<file path="src/rtl/mux_4_1_rr_arbiter_if.sv">
`default_nettype none
// ============================================================================
//  Module   : mux_4_1_rr_arbiter_if
//  Brief    : Request/grant/select bundle between requesters and the
//             round-robin arbiter driving the mux_4_1 select lines.
//  Revision : 1.0  initial release
// ============================================================================
interface mux_4_1_rr_arbiter_if #(
    parameter int CNT_W = 3
);
    logic [3:0]       req;
    logic [3:0]       gnt;
    logic             s1;
    logic             s0;
    logic             busy;
    logic [CNT_W-1:0] hold_cnt;

    // Requester side: raises requests, observes grant and select state
    modport master (
        output req,
        input  gnt, s1, s0, busy, hold_cnt
    );

    // Arbiter side: consumes requests, owns grant and select state
    modport slave (
        input  req,
        output gnt, s1, s0, busy, hold_cnt
    );
endinterface
`default_nettype wire

</file>
<file path="src/rtl/mux_4_1_rr_arbiter.sv">
`default_nettype none
// ============================================================================
//  Module   : mux_4_1_rr_arbiter
//  Brief    : Round-robin arbiter sharing one mux_4_1 among four requesters,
//             with a bounded hold time of MAX_HOLD cycles under contention.
//             All outputs are registered; reset is asynchronous active-low.
//  Revision : 1.0  initial release
// ============================================================================
module mux_4_1_rr_arbiter #(
    parameter int MAX_HOLD = 4,
    parameter int CNT_W    = 3
) (
    input  wire logic               clk,
    input  wire logic               rst_n,
    mux_4_1_rr_arbiter_if.slave     bus
);

    typedef enum logic [0:0] {
        ST_IDLE  = 1'b0,
        ST_GRANT = 1'b1
    } state_t;

    localparam logic [CNT_W-1:0] C_MAX_HOLD = CNT_W'(MAX_HOLD);
    localparam logic [CNT_W-1:0] C_CNT_ONE  = CNT_W'(1);

    state_t           r_state, w_state;
    logic [3:0]       r_gnt,   w_gnt;
    logic [1:0]       r_sel,   w_sel;
    logic [1:0]       r_last,  w_last;
    logic [CNT_W-1:0] r_cnt,   w_cnt;
    logic             r_busy;

    // {found, index}: first requester set in r, searching last+1 .. last
    function automatic logic [2:0] pick(input logic [3:0] r, input logic [1:0] last);
        logic [1:0] idx;
        logic       found;
        logic [1:0] win;
        found = 1'b0;
        win   = 2'd0;
        for (int i = 1; i <= 4; i++) begin
            idx = last + 2'(i);
            if (!found && r[idx]) begin
                found = 1'b1;
                win   = idx;
            end
        end
        return {found, win};
    endfunction

    // The owner is excluded when handing off or preempting; since the owner
    // is always r_last, masking its grant bit gives exactly that exclusion.
    logic [2:0] w_pick_all;
    logic [2:0] w_pick_oth;
    assign w_pick_all = pick(bus.req, r_last);
    assign w_pick_oth = pick(bus.req & ~r_gnt, r_last);

    // Next-state and next-output decode
    always_comb begin
        w_state = r_state;
        w_gnt   = r_gnt;
        w_sel   = r_sel;
        w_last  = r_last;
        w_cnt   = r_cnt;
        case (r_state)
            ST_IDLE: begin
                if (w_pick_all[2]) begin
                    w_state = ST_GRANT;
                    w_gnt   = 4'b0001 << w_pick_all[1:0];
                    w_sel   = w_pick_all[1:0];
                    w_last  = w_pick_all[1:0];
                    w_cnt   = C_CNT_ONE;
                end
            end
            ST_GRANT: begin
                if (!bus.req[r_last] || (r_cnt == C_MAX_HOLD)) begin
                    if (w_pick_oth[2]) begin
                        // Zero-bubble handoff or preemption to the next waiter
                        w_gnt  = 4'b0001 << w_pick_oth[1:0];
                        w_sel  = w_pick_oth[1:0];
                        w_last = w_pick_oth[1:0];
                        w_cnt  = C_CNT_ONE;
                    end else if (!bus.req[r_last]) begin
                        // Owner released with nobody waiting; select lines hold
                        w_state = ST_IDLE;
                        w_gnt   = 4'b0000;
                        w_cnt   = '0;
                    end
                    // else: sole requester at the limit keeps the grant, count saturates
                end else begin
                    w_cnt = r_cnt + C_CNT_ONE;
                end
            end
            default: begin
                w_state = ST_IDLE;
                w_gnt   = 4'b0000;
                w_cnt   = '0;
            end
        endcase
    end

    // State and output registers; reset clears everything immediately
    always_ff @(posedge clk or negedge rst_n) begin
        if (!rst_n) begin
            r_state <= ST_IDLE;
            r_gnt   <= 4'b0000;
            r_sel   <= 2'b00;
            r_last  <= 2'd3;
            r_cnt   <= '0;
            r_busy  <= 1'b0;
        end else begin
            r_state <= w_state;
            r_gnt   <= w_gnt;
            r_sel   <= w_sel;
            r_last  <= w_last;
            r_cnt   <= w_cnt;
            r_busy  <= |w_gnt;
        end
    end

    assign bus.gnt      = r_gnt;
    assign bus.s1       = r_sel[1];
    assign bus.s0       = r_sel[0];
    assign bus.busy     = r_busy;
    assign bus.hold_cnt = r_cnt;

endmodule
`default_nettype wire

</file>
<file path="src/flat_wrapper.sv">
// flat-port wrapper written by rule: the top's interface ports become plain ports
module mux_4_1_rr_arbiter_flat 
#(
    parameter int MAX_HOLD = 4,
    parameter int CNT_W    = 3
)
  (clk, rst_n, bus_req, bus_gnt, bus_s1, bus_s0, bus_busy, bus_hold_cnt);
  mux_4_1_rr_arbiter_if #(.CNT_W(CNT_W)) bus_i ();
  input  wire logic clk;
  input  wire logic rst_n;
  input wire logic [$bits(bus_i.req)-1:0] bus_req;
  output wire logic [$bits(bus_i.gnt)-1:0] bus_gnt;
  output wire logic [$bits(bus_i.s1)-1:0] bus_s1;
  output wire logic [$bits(bus_i.s0)-1:0] bus_s0;
  output wire logic [$bits(bus_i.busy)-1:0] bus_busy;
  output wire logic [$bits(bus_i.hold_cnt)-1:0] bus_hold_cnt;
  assign bus_i.req = bus_req;
  assign bus_gnt = bus_i.gnt;
  assign bus_s1 = bus_i.s1;
  assign bus_s0 = bus_i.s0;
  assign bus_busy = bus_i.busy;
  assign bus_hold_cnt = bus_i.hold_cnt;
  mux_4_1_rr_arbiter #(.MAX_HOLD(MAX_HOLD), .CNT_W(CNT_W)) u_core (.clk(clk), .rst_n(rst_n), .bus(bus_i));
endmodule
</file>
<file path="config.mk">
export PLATFORM = asap7
export DESIGN_NAME = mux_4_1_rr_arbiter_flat
export DESIGN_NICKNAME = d
export VERILOG_FILES = /design/src/rtl/mux_4_1_rr_arbiter_if.sv /design/src/rtl/mux_4_1_rr_arbiter.sv /design/src/flat_wrapper.sv
export SDC_FILE = /design/constraint.sdc
export NUM_CORES = 1
export LEC_CHECK = 0
export ABC_AREA = 1
export BUFFER_PORTS_ARGS = -buffer_cell BUFx2_ASAP7_75t_R
export CORE_ASPECT_RATIO = 0.7
export CORE_MARGIN = 1
export CORE_UTILIZATION = 60
export CORNER = BC
export CTS_CLUSTER_SIZE = 16
export DETAILED_ROUTE_END_ITERATION = 6
export PLACE_DENSITY = 0.79
export SETUP_SLACK_MARGIN = 5.0
export SYNTH_ARGS = -nofsm -noshare
export SYNTH_HDL_FRONTEND = slang
export SYNTH_SLANG_ARGS = --single-unit
</file>
<file path="constraint.sdc">
# times in ps, capacitances in fF
create_clock -name clk -period 360 [get_ports clk]
set_clock_uncertainty 15 [all_clocks]
set_input_delay 72 -clock clk [delete_from_list [all_inputs] [get_ports clk]]
set_output_delay 72 -clock clk [all_outputs]
set_load 1 [all_outputs]
</file>
* Word level (Yosys, flattened, before mapping)
Index checks and enable logic that the tools add are counted.
** Word-level totals
- Flip-flop bits (word level) :: 13
- Latch bits :: 0
- Bits in writable memories :: 0
- ROM bits :: 0
- Input bits :: 6
- Logic and storage cells :: 92
- Memories :: 0
** Operators by class
- $add $sub $neg :: 4
- Multiply operators :: 0
- Divide/modulo/power cells :: 0
- Order comparisons :: 4
- Equal/unequal tests :: 5
- Shift-type cells :: 2
- Mux-type cells :: 51
- Bitwise operators :: 3
- Reduce and logical (&&, ||, !) cells :: 17
** Operators with widths (count)
- two-way mux 2 bit :: 11
- two-way mux 1 bit :: 20
- binary-select mux 1 bit (select 2 bit) :: 8
- two-way mux 4 bit :: 4
- < comparator 2 x 3 -> 1 bit (second input constant) :: 4
- two-way mux 3 bit :: 4
- one-hot mux 4 bit (2 select lines) :: 1
- left shift 1 x 2 -> 4 bit (first input constant) :: 2
- logical NOT 1 bit :: 7
- logical AND 1 bit :: 6
- one-hot mux 3 bit (2 select lines) :: 1
- adder 2 bit (second input constant) :: 2
- AND 4 bit :: 1
- inequality test 2 bit (second input constant) :: 2
- inequality test 4 bit (second input constant) :: 1
- inverter 4 bit :: 1
- one-hot mux 2 bit (2 select lines) :: 1
- OR reduction 4 bit :: 1
- adder 3 x 1 -> 3 bit (second input constant) :: 1
- equality test 3 bit (second input constant) :: 1
- AND reduction 3 bit :: 1
- adder 2 x 1 -> 2 bit (second input constant) :: 1
- inequality test 2 x 1 -> 1 bit (second input constant) :: 1
- one-hot mux 1 bit (2 select lines) :: 1
- other kinds (3) :: 3

* Depth between registers and ports, before layout
- Depth in word-level cells :: 19
- Depth in mapped cells :: 15
- Mapped depth without buffers :: 14

* Least setup slack after synthesis
Ideal clock, no wire load.
- Kind :: input -> register
- Start :: input bus_req[3]
- End :: register u_core.r_busy (netlist: u_core.bus.busy)
- Setup time :: 15.0 ps
- Data arrival time :: 255.6 ps
- Path slack :: 74.4 ps
- Cell stages on the path :: 13
- Cell sequence :: BUFx6f INVx1 NOR2x1 OA21x2 AOI21x1 NOR2x1 OAI21x1 INVx2 OAI21x1 NOR2x1 NAND2x2 NOR2x1 NAND2x1
** Between the ends
- Word-level cells in the longest chain between the ends :: 18
** Ends and longest elaborated chain
- from (decl) :: line flat_wrapper.sv:11 : input wire logic [$bits(bus_i.req)-1:0] bus_req;
- AND 4 bit :: line mux_4_1_rr_arbiter.sv:55 : assign w_pick_oth = pick(bus.req & ~r_gnt, r_last);
- binary-select mux 1 bit (select 2 bit) :: line mux_4_1_rr_arbiter.sv:42 : if (!found && r[idx]) begin
- two-way mux 1 bit (not written as such) :: line mux_4_1_rr_arbiter.sv:42
- two-way mux 1 bit :: line mux_4_1_rr_arbiter.sv:42
- logical NOT 1 bit :: line mux_4_1_rr_arbiter.sv:42
- logical AND 1 bit :: line mux_4_1_rr_arbiter.sv:42
- two-way mux 1 bit :: line mux_4_1_rr_arbiter.sv:42
- logical NOT 1 bit :: line mux_4_1_rr_arbiter.sv:42
- [3 not listed]
- logical AND 1 bit :: line mux_4_1_rr_arbiter.sv:42
- two-way mux 2 bit :: line mux_4_1_rr_arbiter.sv:42
- left shift 1 x 2 -> 4 bit :: line mux_4_1_rr_arbiter.sv:78 : w_gnt = 4'b0001 << w_pick_oth[1:0];
- two-way mux 4 bit :: line mux_4_1_rr_arbiter.sv:76 : if (w_pick_oth[2]) begin
- two-way mux 4 bit :: line mux_4_1_rr_arbiter.sv:75 : if (!bus.req[r_last] || (r_cnt == C_MAX_HOLD)) begin
- one-hot mux 4 bit (2 select lines) * :: line mux_4_1_rr_arbiter.sv:64 : case (r_state)
- net u_core.w_gnt[0] :: line mux_4_1_rr_arbiter.sv:27 : logic [3:0] r_gnt, w_gnt;
- OR reduction 4 bit * :: line mux_4_1_rr_arbiter.sv:116 : r_busy <= |w_gnt;
- to (signal assigned) :: line mux_4_1_rr_arbiter.sv:116
- to (decl) :: line mux_4_1_rr_arbiter.sv:31 : logic r_busy;
Mark *: on every way through the listed nets, which the timed path passes. The rest lies on a longest branch. The select of a mux whose other input is x is not followed.
A chain may end at the register's enable or synchronous reset.

* Worst setup path in the final report
- Start :: register u_core.r_last[1]
- End :: register u_core.r_busy (netlist: u_core.bus.busy)
** Between the ends
- Word-level cells in the longest chain between the ends :: 18
** Ends and longest elaborated chain
- from (decl) :: line mux_4_1_rr_arbiter.sv:29 : logic [1:0] r_last, w_last;
- from (signal assigned) :: line mux_4_1_rr_arbiter.sv:114 : r_last <= w_last;
- adder 2 x 1 -> 2 bit :: line mux_4_1_rr_arbiter.sv:41 : idx = last + 2'(i);
- binary-select mux 1 bit (select 2 bit) :: line mux_4_1_rr_arbiter.sv:42
- two-way mux 1 bit (not written as such) :: line mux_4_1_rr_arbiter.sv:42
- two-way mux 1 bit :: line mux_4_1_rr_arbiter.sv:42
- logical NOT 1 bit :: line mux_4_1_rr_arbiter.sv:42
- logical AND 1 bit :: line mux_4_1_rr_arbiter.sv:42
- two-way mux 1 bit :: line mux_4_1_rr_arbiter.sv:42
- logical NOT 1 bit :: line mux_4_1_rr_arbiter.sv:42
- [3 not listed]
- logical AND 1 bit :: line mux_4_1_rr_arbiter.sv:42
- two-way mux 2 bit :: line mux_4_1_rr_arbiter.sv:42
- left shift 1 x 2 -> 4 bit :: line mux_4_1_rr_arbiter.sv:78
- two-way mux 4 bit :: line mux_4_1_rr_arbiter.sv:76
- two-way mux 4 bit :: line mux_4_1_rr_arbiter.sv:75
- one-hot mux 4 bit (2 select lines) * :: line mux_4_1_rr_arbiter.sv:64
- net u_core.w_gnt[0] :: line mux_4_1_rr_arbiter.sv:27
- OR reduction 4 bit * :: line mux_4_1_rr_arbiter.sv:116
Marks and branches as above.

==> flow_metrics.tcl <==
set metrics [dict create \
    first_pass_iters 2 \
    die_width_um 9.57 \
    drtIter0Drc 8 \
    numClockSinks 13 \
    synth_compound_area_frac 0.288 \
    cpMostUsedCell "NOR2x1" \
    slew_headroom 0.751 \
    cp_cell_sequence "INVx1, OA21x2, AOI21x1, NOR2x1, OAI21x1, INVx2, OAI21x1, NOR2x1, NAND2x2, NOR2x1, NAND2x1" \
    via_count 1682 \
    vias_per_cell 6.28 \
    grtUsageTotal 0.0843 \
    synthXorXnorAreaFrac 0.0267 \
    avgSynthCellArea_um2 0.118 \
    die_y_um 7.30 \
    ys_seq_area_frac 0.205 \
    first_global_vias 1625 \
    cts_buffers 3 \
    hold_viol 0 \
    h-tree-depth 1 \
    worst-path-buf-inv 2 \
    drv_cap 0 \
    ant_nets 0 \
    portBuffers 15 \
    grt_pass1_wl_um 725 \
    slowest_delay_ps 69 \
    synth_cells 204 \
    path_delay_family "compound AO/OA/AOI/OAI gates" \
    worstMarginPinSlew_ps 79.6 \
    root_buffer "BUFx2" \
    post-dp-hpwl_um 361 \
    syn_to_final_growth_pct 9.58 \
    routed_wirelength_um 419 \
    cp_max_fo 7 \
    async_flop_share 1.00 \
    fmax_mhz 3300 \
    n_fill_cell 231 \
    num_rows 19 \
    hold_class "in2async" \
    crit_slowest_cell "DFFASRHQNx1" \
    gp_congestion 0.513 \
    grt_overflow 0 \
    wl_m2_um 174 \
    wl_m3_um 201 \
    cts_setup_buffers 0 \
    crit_cells 11 \
    drc 0 \
    cts_resized 0 \
    grt_max_degree 20 \
    synthAdderAreaFrac 0 \
    holdBufCountCts 0 \
    initial_core_util 0.625 \
    finalCritPeriodShare 0.841 \
    yosysTopAreaCell "DFFASRHQNx1" \
    worstSetupPathType "reg2reg" \
    synth_simple_gate_area_frac 0.378 \
    clock_latency_ps 32 \
    dr_wl_m4_um 31 \
    finalMaxSlewViolations 0 \
    endpoint_kind "register" \
    synth_area_um2 24.1 \
    synth_seq_cells 13 \
    synth_top_cell_area_share 0.205 \
    worstPathRequired_ps 364 \
    final_layout_size_suffix_gt1_frac 0.248 \
    wire_per_inst_um 1.56 \
    setup_viol 0 \
    synth_comb_area_leader "simple AND/OR/NAND/NOR gates" \
    period_needed_ps 303 \
    num_io_pins 16 \
    die_area_um2 69.8 \
    dominantRegCellSynth "DFFASRHQNx1" \
    nNetsFinal 237 \
    cts.path.max_buffers 2 \
    antenna_cells 0 \
    cp-start-kind "register" \
    tns_ps 0 \
    core_area_um2 38.5 \
    outcome "completed" \
    synth_area_leaders "DFFASRHQNx1 20%, OAI21x1 12%, NAND2x1 11%" \
    ys_warn_count 1 \
    cts_tree "done" \
    cp.arrival_ps 306 \
    path_clk_slew_ps 19 \
    synth.distinct_cells 24 \
    rsz0062_at_grt "no" \
    reg2regPathDepth 11 \
]
-- path summary, 6_finish.rpt --
path                                                   start                           end  slack (ps)
min in group clk                 u_core.r_sel[1]$_DFFE_PN0P_   u_core.r_sel[1]$_DFFE_PN0P_          33
worst min-delay path                                   rst_n   u_core.r_sel[0]$_DFFE_PN0P_          27
worst min register to register   u_core.r_sel[1]$_DFFE_PN0P_   u_core.r_sel[1]$_DFFE_PN0P_          33
worst max-delay path            u_core.r_last[1]$_DFFE_PN1P_     u_core.bus.busy$_DFF_PN0_          57
worst max register to register  u_core.r_last[1]$_DFFE_PN1P_     u_core.bus.busy$_DFF_PN0_          57
max in group asynchronous                              rst_n  u_core.r_last[1]$_DFFE_PN1P_         278
-- metal layers --
| layer | GRT usage | share of wire |
|---|---|---|
| M7 | 0 | 0 |
| M3 | 0.171 | 0.48 |
| M4 | 0.0270 | 0.074 |
| M6 | 0 | 0 |
| M2 | 0.195 | 0.42 |
| M5 | 0.0170 | 0.029 |
-- worst register-to-register path: stages, from the launching register on --
cell and delay [ps]:
DFFASRHQNx1 69, INVx1 39, OA21x2 28, AOI21x1 28
NOR2x1 19, OAI21x1 21, INVx2 13, OAI21x1 13
NOR2x1 12, NAND2x2 13, NOR2x1 10, NAND2x1 10
-- layout by cell type (no fill, tap or decap), drive strengths merged --
| cell | synthesis | layout |
|---|---|---|
| AND2 | 1 | 1 |
| NAND2 | 41 | 41 |
| XOR2 | 3 | 3 |
| AO21 | 4 | 4 |
| XNOR2 | 1 | 1 |
| AND3 | 1 | 1 |
| INV | 33 | 33 |
| TIEHI | 1 | 13 |
| OA21 | 6 | 6 |
| AO32 | 2 | 2 |
| OR2 | 2 | 2 |
| BUF | 7 | 21 |
| NOR3 | 4 | 4 |
| NAND3 | 5 | 5 |
| DFFASRHQN | 13 | 13 |
| AOI21 | 23 | 23 |
| OAI21 | 25 | 25 |
| AOI22 | 1 | 1 |
| NOR2 | 31 | 31 |
-- final cells by class --
| cell class | instances | area (um2) | share of cell area |
|---|---|---|---|
| flip-flops and latches | 13 | 4.93 | 0.187 |
| well taps | 38 | 1.11 | 0.0420 |
| clock buffers | 4 | 0.292 | 0.0111 |
| repair buffers | 17 | 1.27 | 0.0481 |
| tie cells | 13 | 0.569 | 0.0216 |
| inverters | 33 | 1.53 | 0.0581 |
| multi-input cells | 150 | 16.7 | 0.632 |
-- logic make-up after synthesis --
logic type                count (synthesis)
and+or+nand+nor                          85
AOI/OAI and AO/OA                        61
buffers and inverters                    40
DFF                                      13
xor gates and xnor gates                  4
other                                     1
-- synth_stat cells (2+ instances only) --
cell type / n
AO21x1: 4
AO32x1: 2
AOI21x1: 23
BUFx6f: 5
DFFASRHQNx1: 13
INVx1: 27
INVx2: 6
NAND2x1: 31
NAND2x2: 10
NAND3x1: 5
NOR2x1: 24
NOR2x2: 7
NOR3x1: 4
OA21x2: 6
OAI21x1: 25
OR2x2: 2
XOR2x2: 3
-- through the flow --
stage	std cells	hold slack, ps	utilization	setup WS [ps]	cell area, um2
2_1_floorplan	216	31.2	-	74.4	24.6
3_3_place_gp	264	32.7	0.677	54.9	26.1
3_5_place_dp	264	33.2	0.677	52.4	26.1
4_1_cts	268	28.2	0.685	59.1	26.4
5_1_grt	268	27.1	0.685	48.4	26.4
6_report	268	27.5	0.685	57.4	26.4
-- flip-flops by register name (all words and copies together), names as in the netlist --
register and count:
u_core.r_sel 2, u_core.r_last 2, u_core.bus.busy 1, u_core.bus.hold_cnt 3, u_core.r_state 1, u_core.bus.gnt 4
Power is left out: the tool's default activity adds up to more than one toggle a clock period on the data nets, which glitch-free logic cannot reach.
